File: src/rtl/store_buffer_pkg.sv
// Shared widths, entry bundle and byte-lane merge helper for the store buffer.
// Optional store coalescing is enabled by defining RYSY_STB_MERGE_EN.
package store_buffer_pkg;

  localparam int REG_LEN   = 32;
  localparam int ADDR_LEN  = 32;
  localparam int WADDR_LEN = ADDR_LEN - 2;
  localparam int STB_DEPTH = 4;

  typedef struct packed {
    logic [WADDR_LEN-1:0] addr;
    logic [REG_LEN-1:0]   data;
    logic [3:0]           be;
  } stb_entry_t;

  function automatic logic [REG_LEN-1:0] stb_merge(
    input logic [REG_LEN-1:0] old_d,
    input logic [REG_LEN-1:0] new_d,
    input logic [3:0]         be
  );
    logic [REG_LEN-1:0] r;
    r = old_d;
    for (int i = 0; i < 4; i++) begin
      if (be[i]) r[8*i +: 8] = new_d[8*i +: 8];
    end
    return r;
  endfunction

endpackage

File: src/rtl/store_buffer_if.sv
// Store-side, load-hazard and data-bus signals of the store buffer.
// slave is the buffer itself; master is the core / memory side.
interface store_buffer_if #(
  parameter int ADDR_LEN = 32
) ();
  import store_buffer_pkg::*;

  localparam int AW = ADDR_LEN - 2;

  logic               st_valid;
  logic [AW-1:0]      st_addr;
  logic [REG_LEN-1:0] st_wdata;
  logic [3:0]         st_be;
  logic               st_ready;
  logic [AW-1:0]      ld_addr;
  logic               ld_hazard;
  logic               bus_req;
  logic [AW-1:0]      bus_addr;
  logic [REG_LEN-1:0] bus_wdata;
  logic [3:0]         bus_be;
  logic               bus_gnt;
  logic               empty;

  modport slave (
    input  st_valid, st_addr, st_wdata, st_be,
    input  ld_addr, bus_gnt,
    output st_ready, ld_hazard, empty,
    output bus_req, bus_addr, bus_wdata, bus_be
  );

  modport master (
    output st_valid, st_addr, st_wdata, st_be,
    output ld_addr, bus_gnt,
    input  st_ready, ld_hazard, empty,
    input  bus_req, bus_addr, bus_wdata, bus_be
  );

endinterface

File: src/rtl/store_buffer_match.sv
// Valid-masked word-address comparator over all buffer slots.
// Produces one hit bit per slot.
module stb_match #(
  parameter int DEPTH = 4,
  parameter int AW    = 30
) (
  input  logic [AW-1:0]    addr_i [DEPTH],
  input  logic [DEPTH-1:0] valid_i,
  input  logic [AW-1:0]    key_i,
  output logic [DEPTH-1:0] hit_o
);

  always_comb begin
    hit_o = '0;
    for (int i = 0; i < DEPTH; i++) begin
      hit_o[i] = valid_i[i] && (addr_i[i] == key_i);
    end
  end

endmodule

File: src/rtl/store_buffer.sv
// Posted-store FIFO draining to the data bus, with load-hazard detection.
// Define RYSY_STB_MERGE_EN to coalesce same-word stores into the tail entry.
module store_buffer
  import store_buffer_pkg::*;
#(
  parameter int DEPTH    = STB_DEPTH,
  parameter int ADDR_LEN = 32
) (
  input  logic           clk,
  input  logic           rst,
  store_buffer_if.slave  sb
);

  localparam int AW = ADDR_LEN - 2;
  localparam int PW = $clog2(DEPTH);
  localparam int CW = PW + 1;

  logic [PW-1:0]      rd_q, rd_d;
  logic [PW-1:0]      wr_q, wr_d;
  logic [CW-1:0]      cnt_q, cnt_d;
  logic [AW-1:0]      addr_q [DEPTH];
  logic [REG_LEN-1:0] data_q [DEPTH];
  logic [3:0]         be_q   [DEPTH];
  logic               full;
  logic               push;
  logic               pop;
  logic               merge_hit;
  logic [DEPTH-1:0]   valid;
  logic [DEPTH-1:0]   hit;

  assign full = (cnt_q == CW'(DEPTH));

`ifdef RYSY_STB_MERGE_EN
  logic [PW-1:0] tail;
  assign tail = wr_q - PW'(1);
  // count >= 2 keeps the tail away from the head on the bus
  assign merge_hit = sb.st_valid
                   && (cnt_q >= CW'(2))
                   && (addr_q[tail] == sb.st_addr);
`else
  assign merge_hit = 1'b0;
`endif

  assign sb.st_ready  = ~full | merge_hit;
  assign push         = sb.st_valid & sb.st_ready & ~merge_hit;
  assign sb.bus_req   = (cnt_q != '0);
  assign sb.empty     = (cnt_q == '0);
  assign pop          = sb.bus_req & sb.bus_gnt;
  assign sb.bus_addr  = addr_q[rd_q];
  assign sb.bus_wdata = data_q[rd_q];
  assign sb.bus_be    = be_q[rd_q];

  always_comb begin
    valid = '0;
    for (int i = 0; i < DEPTH; i++) begin
      logic [PW-1:0] off;
      off      = PW'(i) - rd_q;
      valid[i] = ({1'b0, off} < cnt_q);
    end
  end

  stb_match #(
    .DEPTH (DEPTH),
    .AW    (AW)
  ) u_match (
    .addr_i  (addr_q),
    .valid_i (valid),
    .key_i   (sb.ld_addr),
    .hit_o   (hit)
  );

  assign sb.ld_hazard = |hit;

  always_comb begin
    rd_d  = pop  ? rd_q + PW'(1) : rd_q;
    wr_d  = push ? wr_q + PW'(1) : wr_q;
    cnt_d = cnt_q;
    unique case (1'b1)
      push & ~pop: cnt_d = cnt_q + CW'(1);
      pop & ~push: cnt_d = cnt_q - CW'(1);
      default:     cnt_d = cnt_q;
    endcase
  end

  always_ff @(posedge clk or posedge rst) begin
    if (rst) begin
      rd_q  <= '0;
      wr_q  <= '0;
      cnt_q <= '0;
    end else begin
      rd_q  <= rd_d;
      wr_q  <= wr_d;
      cnt_q <= cnt_d;
    end
  end

  always_ff @(posedge clk) begin
    if (push) begin
      addr_q[wr_q] <= sb.st_addr;
      data_q[wr_q] <= sb.st_wdata;
      be_q[wr_q]   <= sb.st_be;
    end
`ifdef RYSY_STB_MERGE_EN
    else if (merge_hit) begin
      data_q[tail] <= stb_merge(data_q[tail], sb.st_wdata, sb.st_be);
      be_q[tail]   <= be_q[tail] | sb.st_be;
    end
`endif
  end

endmodule

File: src/flat_wrapper.sv
// flat-port wrapper written by rule: the top's interface ports become plain ports
module store_buffer_flat import store_buffer_pkg::*;
#(
  parameter int DEPTH    = STB_DEPTH,
  parameter int ADDR_LEN = 32
)
  (clk, rst, sb_st_valid, sb_st_addr, sb_st_wdata, sb_st_be, sb_ld_addr, sb_bus_gnt, sb_st_ready, sb_ld_hazard, sb_empty, sb_bus_req, sb_bus_addr, sb_bus_wdata, sb_bus_be);
  store_buffer_if #(.ADDR_LEN(ADDR_LEN)) sb_i ();
  input  logic clk;
  input  logic rst;
  input wire logic [$bits(sb_i.st_valid)-1:0] sb_st_valid;
  input wire logic [$bits(sb_i.st_addr)-1:0] sb_st_addr;
  input wire logic [$bits(sb_i.st_wdata)-1:0] sb_st_wdata;
  input wire logic [$bits(sb_i.st_be)-1:0] sb_st_be;
  input wire logic [$bits(sb_i.ld_addr)-1:0] sb_ld_addr;
  input wire logic [$bits(sb_i.bus_gnt)-1:0] sb_bus_gnt;
  output wire logic [$bits(sb_i.st_ready)-1:0] sb_st_ready;
  output wire logic [$bits(sb_i.ld_hazard)-1:0] sb_ld_hazard;
  output wire logic [$bits(sb_i.empty)-1:0] sb_empty;
  output wire logic [$bits(sb_i.bus_req)-1:0] sb_bus_req;
  output wire logic [$bits(sb_i.bus_addr)-1:0] sb_bus_addr;
  output wire logic [$bits(sb_i.bus_wdata)-1:0] sb_bus_wdata;
  output wire logic [$bits(sb_i.bus_be)-1:0] sb_bus_be;
  assign sb_i.st_valid = sb_st_valid;
  assign sb_i.st_addr = sb_st_addr;
  assign sb_i.st_wdata = sb_st_wdata;
  assign sb_i.st_be = sb_st_be;
  assign sb_i.ld_addr = sb_ld_addr;
  assign sb_i.bus_gnt = sb_bus_gnt;
  assign sb_st_ready = sb_i.st_ready;
  assign sb_ld_hazard = sb_i.ld_hazard;
  assign sb_empty = sb_i.empty;
  assign sb_bus_req = sb_i.bus_req;
  assign sb_bus_addr = sb_i.bus_addr;
  assign sb_bus_wdata = sb_i.bus_wdata;
  assign sb_bus_be = sb_i.bus_be;
  store_buffer #(.DEPTH(DEPTH), .ADDR_LEN(ADDR_LEN)) u_core (.clk(clk), .rst(rst), .sb(sb_i));
endmodule
File: config.mk
export PLATFORM = ihp-sg13g2
export DESIGN_NAME = store_buffer_flat
export DESIGN_NICKNAME = d
export VERILOG_FILES = /design/src/rtl/store_buffer_pkg.sv /design/src/rtl/store_buffer_if.sv /design/src/rtl/store_buffer_match.sv /design/src/rtl/store_buffer.sv /design/src/flat_wrapper.sv
export SDC_FILE = /design/constraint.sdc
export NUM_CORES = 1
export LEC_CHECK = 0
export ABC_CLOCK_PERIOD_IN_PS = 2550
export BUFFER_PORTS_ARGS = -buffer_cell sg13g2_buf_2
export CAP_MARGIN = 20
export CORE_UTILIZATION = 60
export CTS_CLUSTER_DIAMETER = 80
export DETAILED_ROUTE_END_ITERATION = 8
export PLACE_DENSITY = 0.84
export SYNTH_ARGS = -nofsm -noshare
export SYNTH_HDL_FRONTEND = slang
export SYNTH_SLANG_ARGS = --single-unit
File: constraint.sdc
create_clock -name clk -period 2.55 [get_ports clk]
set_clock_uncertainty 0.15 [all_clocks]
set_input_delay 0.51 -clock clk [delete_from_list [all_inputs] [get_ports clk]]
set_output_delay 0.51 -clock clk [all_outputs]
set_load 0.03 [all_outputs]
---- Yosys cells after proc, flatten, opt, wreduce, memory -nomap -nowiden ----
Memories as Yosys holds them, arrays and structs flattened.
Index checks and enable logic that the tools add are counted.
word-level totals
  input port bits ......................... 100
  flip-flop bits (word level) ............. 127
  word-level logic and storage cells ...... 56
  output and inout bits ................... 70
  memories ................................ 2
  RAM bits ................................ 144
memories
  name           depth  bits a word  read ports  clocked after Yosys merged registers in  write ports  line                text
  u_core.data_q  4      32           1           0                                        1            store_buffer.sv:22  logic [REG_LEN-1:0] data_q [DEPTH];
  u_core.be_q    4      4            1           0                                        1            store_buffer.sv:23  logic [3:0] be_q [DEPTH];
operators by class
  add/sub/neg operators ................... 8
  magnitude comparators ................... 7
  bitwise operators ....................... 9
  reductions and logical operators ........ 9
  equality and inequality tests ........... 5
  muxes and demuxes ....................... 9
operators with widths
  cell                                                                  number
  120-bit bitwise mux                                                   1
  30-bit == test                                                        4
  30-bit 2-to-1 mux                                                     3
  30-bit binary-select mux with 2-bit select                            1
  30-bit demux with 2-bit select                                        1
  2-bit by 3-bit < comparator with 1-bit output                         4
  3-bit >= comparator, second input constant                            2
  2-bit inverter with 3-bit output                                      2
  3-bit one-hot mux with 2 select lines                                 1
  1-bit logical AND                                                     5
  2-bit by 1-bit adder with 2-bit output, second input constant         2
  1-bit AND                                                             4
  4-bit OR reduction                                                    1
  1-bit by 2-bit subtractor with 2-bit output, first input constant     2
  2-bit subtractor, first input constant                                2
  3-bit by 1-bit adder with 3-bit output, second input constant         1
  3-bit == test, second input constant                                  1
  3-bit zero test                                                       1
  3-bit by 1-bit < comparator with 1-bit output, second input constant  1
  1-bit inverter                                                        3
  3-bit nonzero test                                                    1
  3-bit by 1-bit subtractor with 3-bit output, second input constant    1
  1-bit 2-to-1 mux                                                      2
  2-bit nonzero test                                                    1

---- Logic depth before layout (Yosys ltp) ----
Gate-level depths: netlist (run 1).
  depth after elaboration ................. 6
  mapped depth ............................ 9

---- Cells and area by module ----
Synthesis (run 1) repeated with hierarchy kept, for this count alone.
second synthesis, totals
  cells, all modules ...................... 871
  area, all modules ....................... 24527.0 µm²
modules (own cells, without submodules)
  module        area an instance (µm²)  cells an instance  times used
  store_buffer  22161.0                 711                1
  stb_match     2366.0                  160                1

---- Least setup slack after synthesis (run 1) ----
No wires, ideal clock.
  path type ............................... input to output
  start point ............................. in sb_ld_addr[17]
  end point ............................... out sb_ld_hazard
  required time ........................... 1.890 ns
  slack ................................... 0.552 ns
  cell stages on the path ................. 6
  arrival ................................. 1.338 ns
  buffers on the path ..................... 1
  cell sequence ........................... buf_1 > xor2_1 > nor4_1 > nand4_1 > nor4_1 > or4_1
between the ends
  word-level cells in the longest chain between the ends .. 3
  elaborated cells on any way between the ends .. 9
  classes of those cells .................. eq/ne (4); reduce/logical (5)
RTL lines
  item                    line                      text
  from (decl)             flat_wrapper.sv:15        input wire logic [$bits(sb_i.ld_addr)-1:0] sb_ld_addr;
  30-bit == test          store_buffer_match.sv:16  hit_o[i] = valid_i[i] && (addr_i[i] == key_i);
  1-bit logical AND       store_buffer_match.sv:16
  4-bit OR reduction (*)  store_buffer.sv:72        assign sb.ld_hazard = |hit;
  to (decl)               flat_wrapper.sv:18        output wire logic [$bits(sb_i.ld_hazard)-1:0] sb_ld_hazard;
Mark *: on every way between the ends. The rest lies on a longest branch, timed or not.

---- Final worst setup path (run 1) ----
  start point ............................. in sb_ld_addr[26]
  end point ............................... out sb_ld_hazard
Same word-level chain as after synthesis.

==> flow_summary.yaml, run 1 <==
routing:
  wire_per_inst_um: 33.7
  vias: 8157
  dr.first_iter.drc_count: 401
  antenna_left: 0
  vias_per_cell: 5.94
  drc: 0
  dr.pass1.iters: 4
  wl_mm: 46.3
sta:
  relSlewSlack_pct: 82.5
  drv_fanout: 0
  hold_ws_ns: 0.165
  fin_crit_sh_pct: 88.3
  rsz0062_at_grt: "no"
  finalCriticalPeriod_ns: 2.25
  tightest_slew_ns: 0.439
  setup-violations-final: 0
  fin_tns_setup_ns: 0
  hold_viol: 0
  fmax_mhz: 444
  maxSlewViolCount: 0
die:
  die_y_um: 235
  fp.dieArea_um2: 55300
  taps: 0
  die_w_um: 235
  io_pins: 170
  start_util_pct: 61.2
  core_area_um2: 39200
  rows: 52
clock_network:
  clk_latency_ns: 0.30
  cts_tree: "built"
  path_clk_slew_ns: 0.02
  clockRootBuffer: "buf_8"
  cts_resized: 0
  postCtsSetupBuffers: 0
  clkSinkCount: 271
  cts_hold_buf: 0
  clk_path_buf_depth: 3
  numCtsBuffers: 43
  htreeDepth: 3
synth:
  yosys.area.top_type: "dfrbpq_1"
  syn_area_per_cell_um2: 27.4
  ys.warnings.count: 1
  yosysSeqAreaShare_pct: 55.3
  synth_top_flop_cell: "dfrbpq_1"
  synthTopCellsByArea: "dfrbpq_1 55%, mux2_1 20%, mux4_1 10%"
  synth_cell_types: 30
  netlist_area_um2: 24000
  ys_seq_elements: 271
  synth_cells: 875
  synth_top_area_share_pct: 55.3
layout:
  drive_gt1_share_pct: 17.3
  nFillCells: 1537
  area_delta_synth_final_pct: 22.1
  antenna_cells: 0
  final_cell_mix: "271 x dfrbpq_1, 264 x mux2_1, 264 x tiehi"
  layout_commonest_cell: "dfrbpq_1"
  nets: 1468
placed_design:
  finalWeightedCongestion: 0.568
  dp_hpwl_mm: 36.6
  portBuffers: 169
critical_path:
  startpoint_type: "input port"
  cp.depth: 7
  path_class: "in -> out"
  end_kind: "primary output"
  required_ns: 1.89
  reg2regPathDepth: 8
  reg2reg_slack_ns: 0.58
  r2r_start: "u_core.cnt_q[0]$_DFFE_PP0P_"
  cp_slowest_stage_delay_ns: 0.26
  cp.arrival_ns: 1.59
  worstReg2RegEnd: "u_core.data_q[1][28]$_DFFE_PP_"
  crit_fanout: 4
  critPathBufInv: 2
  slowest_stage: "nor4_1"
  crit_path_cell_trace: "buf_2, xor2_1, nor4_1, nand4_1, nor4_1, or4_1, buf_2"
  critPathTopFamily: "simple AND/OR/NAND/NOR gates"
global_routing:
  track_usage_pct: 10.9
  antenna_found_initial: 0
  grt_pass1_vias: 8950
  grt_max_degree: 9
  grt_pass1_wl_mm: 68.7
  grt-ovfl-total: 0
pwr:
  cellPowerDensity_nw_per_um2: 701
  leakage_nw: 854
  vdd_drop_max_uv: 14000
min_path:
  hold_depth: 1
  min_path_type: "reg -> reg"
  min_to: "u_core.data_q[3][7]$_DFFE_PP_"
  min_from: "u_core.data_q[3][7]$_DFFE_PP_"
outcome:
  status: "completed"
run:
  drv_cap: 0
-- synthesized netlist by cell type (6+ instances only) --
library cell and number:
nor2_1 7, nor4_1 28, xor2_1 122, buf_8 13, buf_1 22, buf_2 15, nor3_1 7, dfrbpq_1 271
mux2_1 264, nand4_1 8, nand2_1 6, buf_4 11, mux4_1 66, a21oi_1 8
-- worst register-to-register path, stage delays in order (launching register included) --
cell,delay (ns)
dfrbpq_1,0.21
buf_1,0.16
nor2_2,0.14
a21oi_2,0.16
nand2_2,0.08
or2_1,0.23
buf_4,0.22
buf_1,0.26
mux2_1,0.23
-- worst max path at each step --
stage	start	to	slack, ns
finish	sb_ld_addr[26]	sb_ld_hazard	0.30
global route	u_core.rd_q[1]$_DFFE_PP0P_	sb_bus_wdata[24]	0.18
CTS	u_core.rd_q[1]$_DFFE_PP0P_	sb_bus_wdata[24]	0.27
detailed placement	sb_ld_addr[18]	sb_ld_hazard	0.32
global placement	sb_ld_addr[18]	sb_ld_hazard	0.31
floorplan	sb_ld_addr[17]	sb_ld_hazard	0.55
-- report_power, final --
group	switching, mW	total, mW	internal (mW)
logic	3.25	6.96	3.71
registers	1.08	9.80	8.72
clock network	1.26	3.79	2.53
-- layer usage --
| layer | vias up | track usage [%] | routed length (µm) |
|---|---|---|---|
| Metal3 | 174 | 16.9 | 19900 |
| Metal4 | 0 | 0.110 | 1100 |
| Metal2 | 3758 | 27.8 | 25300 |
| Metal5 | - | 0 | 0 |
| Metal1 | 4225 | - | - |
-- through the flow --
step           util (%)  total power, mW  cells  setup WS (ns)  area, µm²
3_3_place_gp       69.5             16.6   1323          0.308      27300
4_1_cts            74.7             20.6   1373          0.269      29300
2_1_floorplan         -             14.7   1138          0.552      25900
3_5_place_dp       69.5             16.8   1323          0.323      27300
6_report           74.7             20.6   1373          0.299      29300
5_1_grt            74.7             21.3   1373          0.176      29300
-- layout make-up --
cell class	count	area, µm²	area share [%]
repair buffers	246	2130	7.25
clock inverters	1	5.44	0.0186
inverters	5	27.2	0.0928
tie cells	264	1920	6.53
flip-flops and latches	271	13300	45.3
clock buffers	49	2030	6.91
multi-input cells	537	9940	33.9
-- registers in the layout (all words and copies together), names as in the netlist --
register,flops
u_core.data_q,128
u_core.addr_q,120
u_core.be_q,16
u_core.cnt_q,3
u_core.rd_q,2
u_core.wr_q,2
-- kinds of logic after synthesis --
group | share of synthesized area, %
simple gates | 2.85
compound gates | 0.529
buf+inv | 3.29
other cells | 0.0302
mux | 30.4
xor+xnor | 7.62
flops | 55.3
(Power assumes the default switching activity.)
==> run 2: changes to the inputs <==
--- a/constraint.sdc
+++ b/constraint.sdc
@@ -3,3 +3,3 @@
 set_input_delay 0.51 -clock clk [delete_from_list [all_inputs] [get_ports clk]]
 set_output_delay 0.51 -clock clk [all_outputs]
-set_load 0.03 [all_outputs]
+set_load 0.005 [all_outputs]
==> run 2 against run 1 <==
Effect of this change:
- count of clock-buffer cells in the layout is the same
- setup slack improved by 0.0077 ns
- global-route usage about the same
- largest cell class unchanged
- final cell count unchanged
- combinational power decreased by 13%
- register-to-register slack improved by 0.19 ns
- die area did not move
- critical path depth shrank 3
==> flow_summary.yaml, run 2 (synthesis gave the netlist of run 1 again) <==
sta:
  fin_tns_setup_ns: 0
  setup-violations-final: 0
  tightest_slew_ns: 0.434
  hold_ws_ns: 0.166
  fmax_mhz: 446
  maxSlewViolCount: 0
  hold_viol: 0
  rsz0062_at_grt: "no"
  drv_fanout: 0
  relSlewSlack_pct: 82.7
  finalCriticalPeriod_ns: 2.24
  fin_crit_sh_pct: 88.0
die:
  core_area_um2: 39200
  start_util_pct: 61.2
  taps: 0
  rows: 52
  io_pins: 170
  fp.dieArea_um2: 55300
  die_w_um: 235
  die_y_um: 235
layout:
  nets: 1468
  design_area_um2: 29400
  largest_reg_flops: 128
  drive_gt1_share_pct: 17.6
  top_regs: "u_core.data_q (128), u_core.addr_q (120), u_core.be_q (16)"
  regMostFlops: "u_core.data_q"
  final_cell_mix: "271 x dfrbpq_1, 264 x mux2_1, 264 x tiehi"
  area_delta_synth_final_pct: 22.5
  antenna_cells: 0
  layout_commonest_cell: "dfrbpq_1"
pwr:
  power_mw: 19.6
  vdd_drop_max_uv: 11400
  leakage_nw: 855
  cellPowerDensity_nw_per_um2: 668
global_routing:
  grt-ovfl-total: 0
  antenna_found_initial: 0
  grt_pass1_wl_mm: 68.5
  track_usage_pct: 10.9
  grt_pass1_vias: 8992
  grt_max_degree: 9
clock_network:
  path_clk_slew_ns: 0.02
  clkSinkCount: 271
  cts_hold_buf: 0
  numCtsBuffers: 43
  clk_latency_ns: 0.30
  postCtsSetupBuffers: 0
  htreeDepth: 3
  clk_path_buf_depth: 3
  cts_tree: "built"
  clockRootBuffer: "buf_8"
  cts_resized: 0
critical_path:
  cp.arrival_ns: 1.58
  startpoint_type: "flip-flop"
  crit_fanout: 8
  reg2reg_slack_ns: 0.77
  end_kind: "primary output"
  required_ns: 1.89
  path_class: "reg -> out"
placed_design:
  postPlaceCellArea_um2: 27400
  portBuffers: 169
  dp_hpwl_mm: 36.4
  finalWeightedCongestion: 0.533
routing:
  dr.pass1.iters: 5
  dr.first_iter.drc_count: 447
  drc: 0
  antenna_left: 0
  wire_per_inst_um: 33.5
  wl_mm: 46.0
  vias: 8194
  vias_per_cell: 5.97
min_path:
  min_path_type: "reg -> reg"
outcome:
  status: "completed"
run:
  drv_cap: 0
## run 2: power by group
part / total [mW] / switching, mW / internal (mW)
Clock: 3.78 / 1.25 / 2.53
Combinational: 6.06 / 2.33 / 3.73
Sequential: 9.79 / 1.07 / 8.72
Total: 19.6 / 4.65 / 15.0
## run 2: worst paths after layout
check / from / cells after the start / to
min reg2reg: u_core.be_q[0][0]$_DFFE_PP_ / 1 / u_core.be_q[0][0]$_DFFE_PP_
max in group asynchronous: rst / 2 / u_core.wr_q[1]$_DFFE_PP0P_
max: u_core.rd_q[0]$_DFFE_PP0P_ / 4 / sb_bus_wdata[1]
min: u_core.be_q[0][0]$_DFFE_PP_ / 1 / u_core.be_q[0][0]$_DFFE_PP_
max reg2reg: u_core.cnt_q[0]$_DFFE_PP0P_ / 6 / u_core.data_q[3][17]$_DFFE_PP_
min in group asynchronous: rst / 2 / u_core.rd_q[1]$_DFFE_PP0P_
## run 2: metal layers
metal	share of wire [%]	vias to the layer above	wire, µm	track usage (%)
Metal3	43	153	19600	16.5
Metal2	55	3815	25200	28.1
Metal5	0.0022	-	1	0
Metal4	2.5	2	1130	0.252
Metal1	-	4224	-	-
## run 2: layout make-up
cell class | instances | area [µm²]
Tie cell | 264 | 1920
Timing Repair Buffer | 246 | 2220
Clock buffer | 49 | 2030
Clock inverter | 1 | 5.44
Multi-Input combinational cell | 537 | 9940
Inverter | 5 | 27.2
Fill cell | 1507 | 9840
Sequential cell | 271 | 13300
## run 2: worst max-delay path, stage by stage (launching register included)
cell and delay [ns]:
dfrbpq_1 0.25, buf_2 0.24, buf_1 0.35, mux4_1 0.34, buf_2 0.09
## run 2: through the flow
| step | utilization (%) | worst slack, ns | std cells |
|---|---|---|---|
| 6_report | 74.9 | 0.307 | 1373 |
| 5_1_grt | 74.9 | 0.220 | 1373 |
| 4_1_cts | 74.9 | 0.287 | 1373 |
| 3_5_place_dp | 69.8 | 0.334 | 1323 |
| 3_3_place_gp | 69.8 | 0.355 | 1323 |
| 2_1_floorplan | - | 0.626 | 1138 |
==> run 3: changes to the inputs <==
Settings changed: CORE_UTILIZATION 60 to 50, PLACE_DENSITY 0.84 to 0.72.
==> run 3 against run 2 <==
Effect of this change:
- non-clock buffer count is 2 lower
- critical path depth is 3 higher
- final cell count is 0.15% lower
- count of clock-buffer cells in the layout stayed put
- die area is 17% higher
- maximum frequency is 0.57% lower
- critical endpoint is now sb_ld_hazard
- highest routed layer is now Metal4
- clock power is 1% higher
- setup slack worse by 0.013 ns
- sequential power is 0.5% lower
- sequential cell count stayed put
- wire length is 2.1% higher
- register-to-register slack worse by 0.14 ns
==> flow_summary.yaml, run 3 (synthesis gave the netlist of run 1 again) <==
outcome:
  status: "completed"
layout:
  layout_commonest_cell: "dfrbpq_1"
  design_area_um2: 29400
  largest_reg_flops: 128
  nets: 1466
  area_delta_synth_final_pct: 22.3
  drive_gt1_share_pct: 17.9
  top_regs: "u_core.data_q (128), u_core.addr_q (120), u_core.be_q (16)"
  antenna_cells: 0
  regMostFlops: "u_core.data_q"
  final_cell_mix: "271 x dfrbpq_1, 264 x mux2_1, 264 x tiehi"
pwr:
  power_mw: 19.6
  leakage_nw: 1330
  cellPowerDensity_nw_per_um2: 667
  vdd_drop_max_uv: 8180
clock_network:
  postCtsSetupBuffers: 0
  htreeDepth: 3
  clk_latency_ns: 0.30
  clk_path_buf_depth: 3
  clockRootBuffer: "buf_8"
  cts_hold_buf: 0
  path_clk_slew_ns: 0.03
  cts_tree: "built"
  numCtsBuffers: 43
  clkSinkCount: 271
  cts_resized: 0
die:
  core_area_um2: 47200
  taps: 0
  start_util_pct: 50.9
  die_y_um: 254
  die_w_um: 254
  io_pins: 170
  fp.dieArea_um2: 64600
  rows: 57
placed_design:
  dp_hpwl_mm: 37.1
  postPlaceCellArea_um2: 27300
  portBuffers: 169
  finalWeightedCongestion: 0.528
global_routing:
  antenna_found_initial: 0
  grt-ovfl-total: 0
  grt_pass1_wl_mm: 69.6
  track_usage_pct: 9.52
  grt_max_degree: 9
  grt_pass1_vias: 8951
sta:
  hold_ws_ns: 0.164
  relSlewSlack_pct: 81.1
  fin_crit_sh_pct: 88.5
  setup-violations-final: 0
  fin_tns_setup_ns: 0
  hold_viol: 0
  maxSlewViolCount: 0
  finalCriticalPeriod_ns: 2.26
  fmax_mhz: 443
  drv_fanout: 0
  tightest_slew_ns: 0.473
  rsz0062_at_grt: "no"
critical_path:
  path_class: "reg -> out"
  crit_fanout: 6
  end_kind: "primary output"
  required_ns: 1.89
  startpoint_type: "flip-flop"
  cp.arrival_ns: 1.60
min_path:
  min_path_type: "reg -> reg"
routing:
  vias_per_cell: 5.80
  dr.pass1.iters: 4
  wire_per_inst_um: 34.2
  antenna_left: 0
  vias: 7953
  dr.first_iter.drc_count: 410
  wl_mm: 46.9
  drc: 0
run:
  drv_cap: 0
run 3: cell types whose count changed in the layout (fill, tap and decap cells not counted), sizes merged:
| cell | change |
|---|---|
| buf | -2 |
run 3: through the flow:
stage                     setup slack, ns  std cells  utilization, %
after floorplan                     0.626       1138               -
after detailed placement            0.319       1321            58.0
after global placement              0.262       1321            58.0
after CTS                           0.252       1371            62.3
after global routing                0.122       1371            62.3
final                               0.294       1371            62.3
run 3: worst paths after layout:
check | start | end | slack, ns | depth (start not counted)
setup / recovery | u_core.cnt_q[1]$_DFFE_PP0P_ | sb_ld_hazard | 0.29 | 7
hold reg to reg | u_core.data_q[3][8]$_DFFE_PP_ | u_core.data_q[3][8]$_DFFE_PP_ | 0.16 | 1
max in group asynchronous | rst | u_core.wr_q[1]$_DFFE_PP0P_ | 1.80 | 2
min in group asynchronous | rst | u_core.rd_q[0]$_DFFE_PP0P_ | 0.43 | 2
setup reg to reg | u_core.cnt_q[1]$_DFFE_PP0P_ | u_core.addr_q[87]$_DFFE_PP_ | 0.63 | 8
hold / removal | u_core.data_q[3][8]$_DFFE_PP_ | u_core.data_q[3][8]$_DFFE_PP_ | 0.16 | 1
run 3: final cells by class:
| class | count | area (µm²) |
|---|---|---|
| tie | 264 | 1920 |
| timing repair buffer | 244 | 2180 |
| inverter | 5 | 27.2 |
| sequential | 271 | 13300 |
| clock inverter | 1 | 5.44 |
| fill | 2200 | 17800 |
| clock buffer | 49 | 2030 |
| multi-input combinational | 537 | 9940 |
run 3: critical path, stage by stage (launching register included):
cell and delay (ns):
dfrbpq_1 0.21, buf_1 0.14, nor3_1 0.39, nor3_1 0.16
nand4_1 0.08, nor4_1 0.05, or4_1 0.17, buf_2 0.09
run 3: metal layers:
layer	part of all wire, %	global-route usage, %	up-vias	routed length (µm)
Metal2	53	23.6	3641	25100
Metal4	2.2	0.0937	0	1020
Metal3	44	15.3	88	20800
Metal1	-	-	4224	-
Metal5	0	0	-	0
run 3: power by group:
part	total (mW)	switching [mW]	internal, mW
Combinational	6.03	2.32	3.71
Sequential	9.74	1.02	8.72
Clock	3.82	1.29	2.53
Total	19.6	4.63	15.0
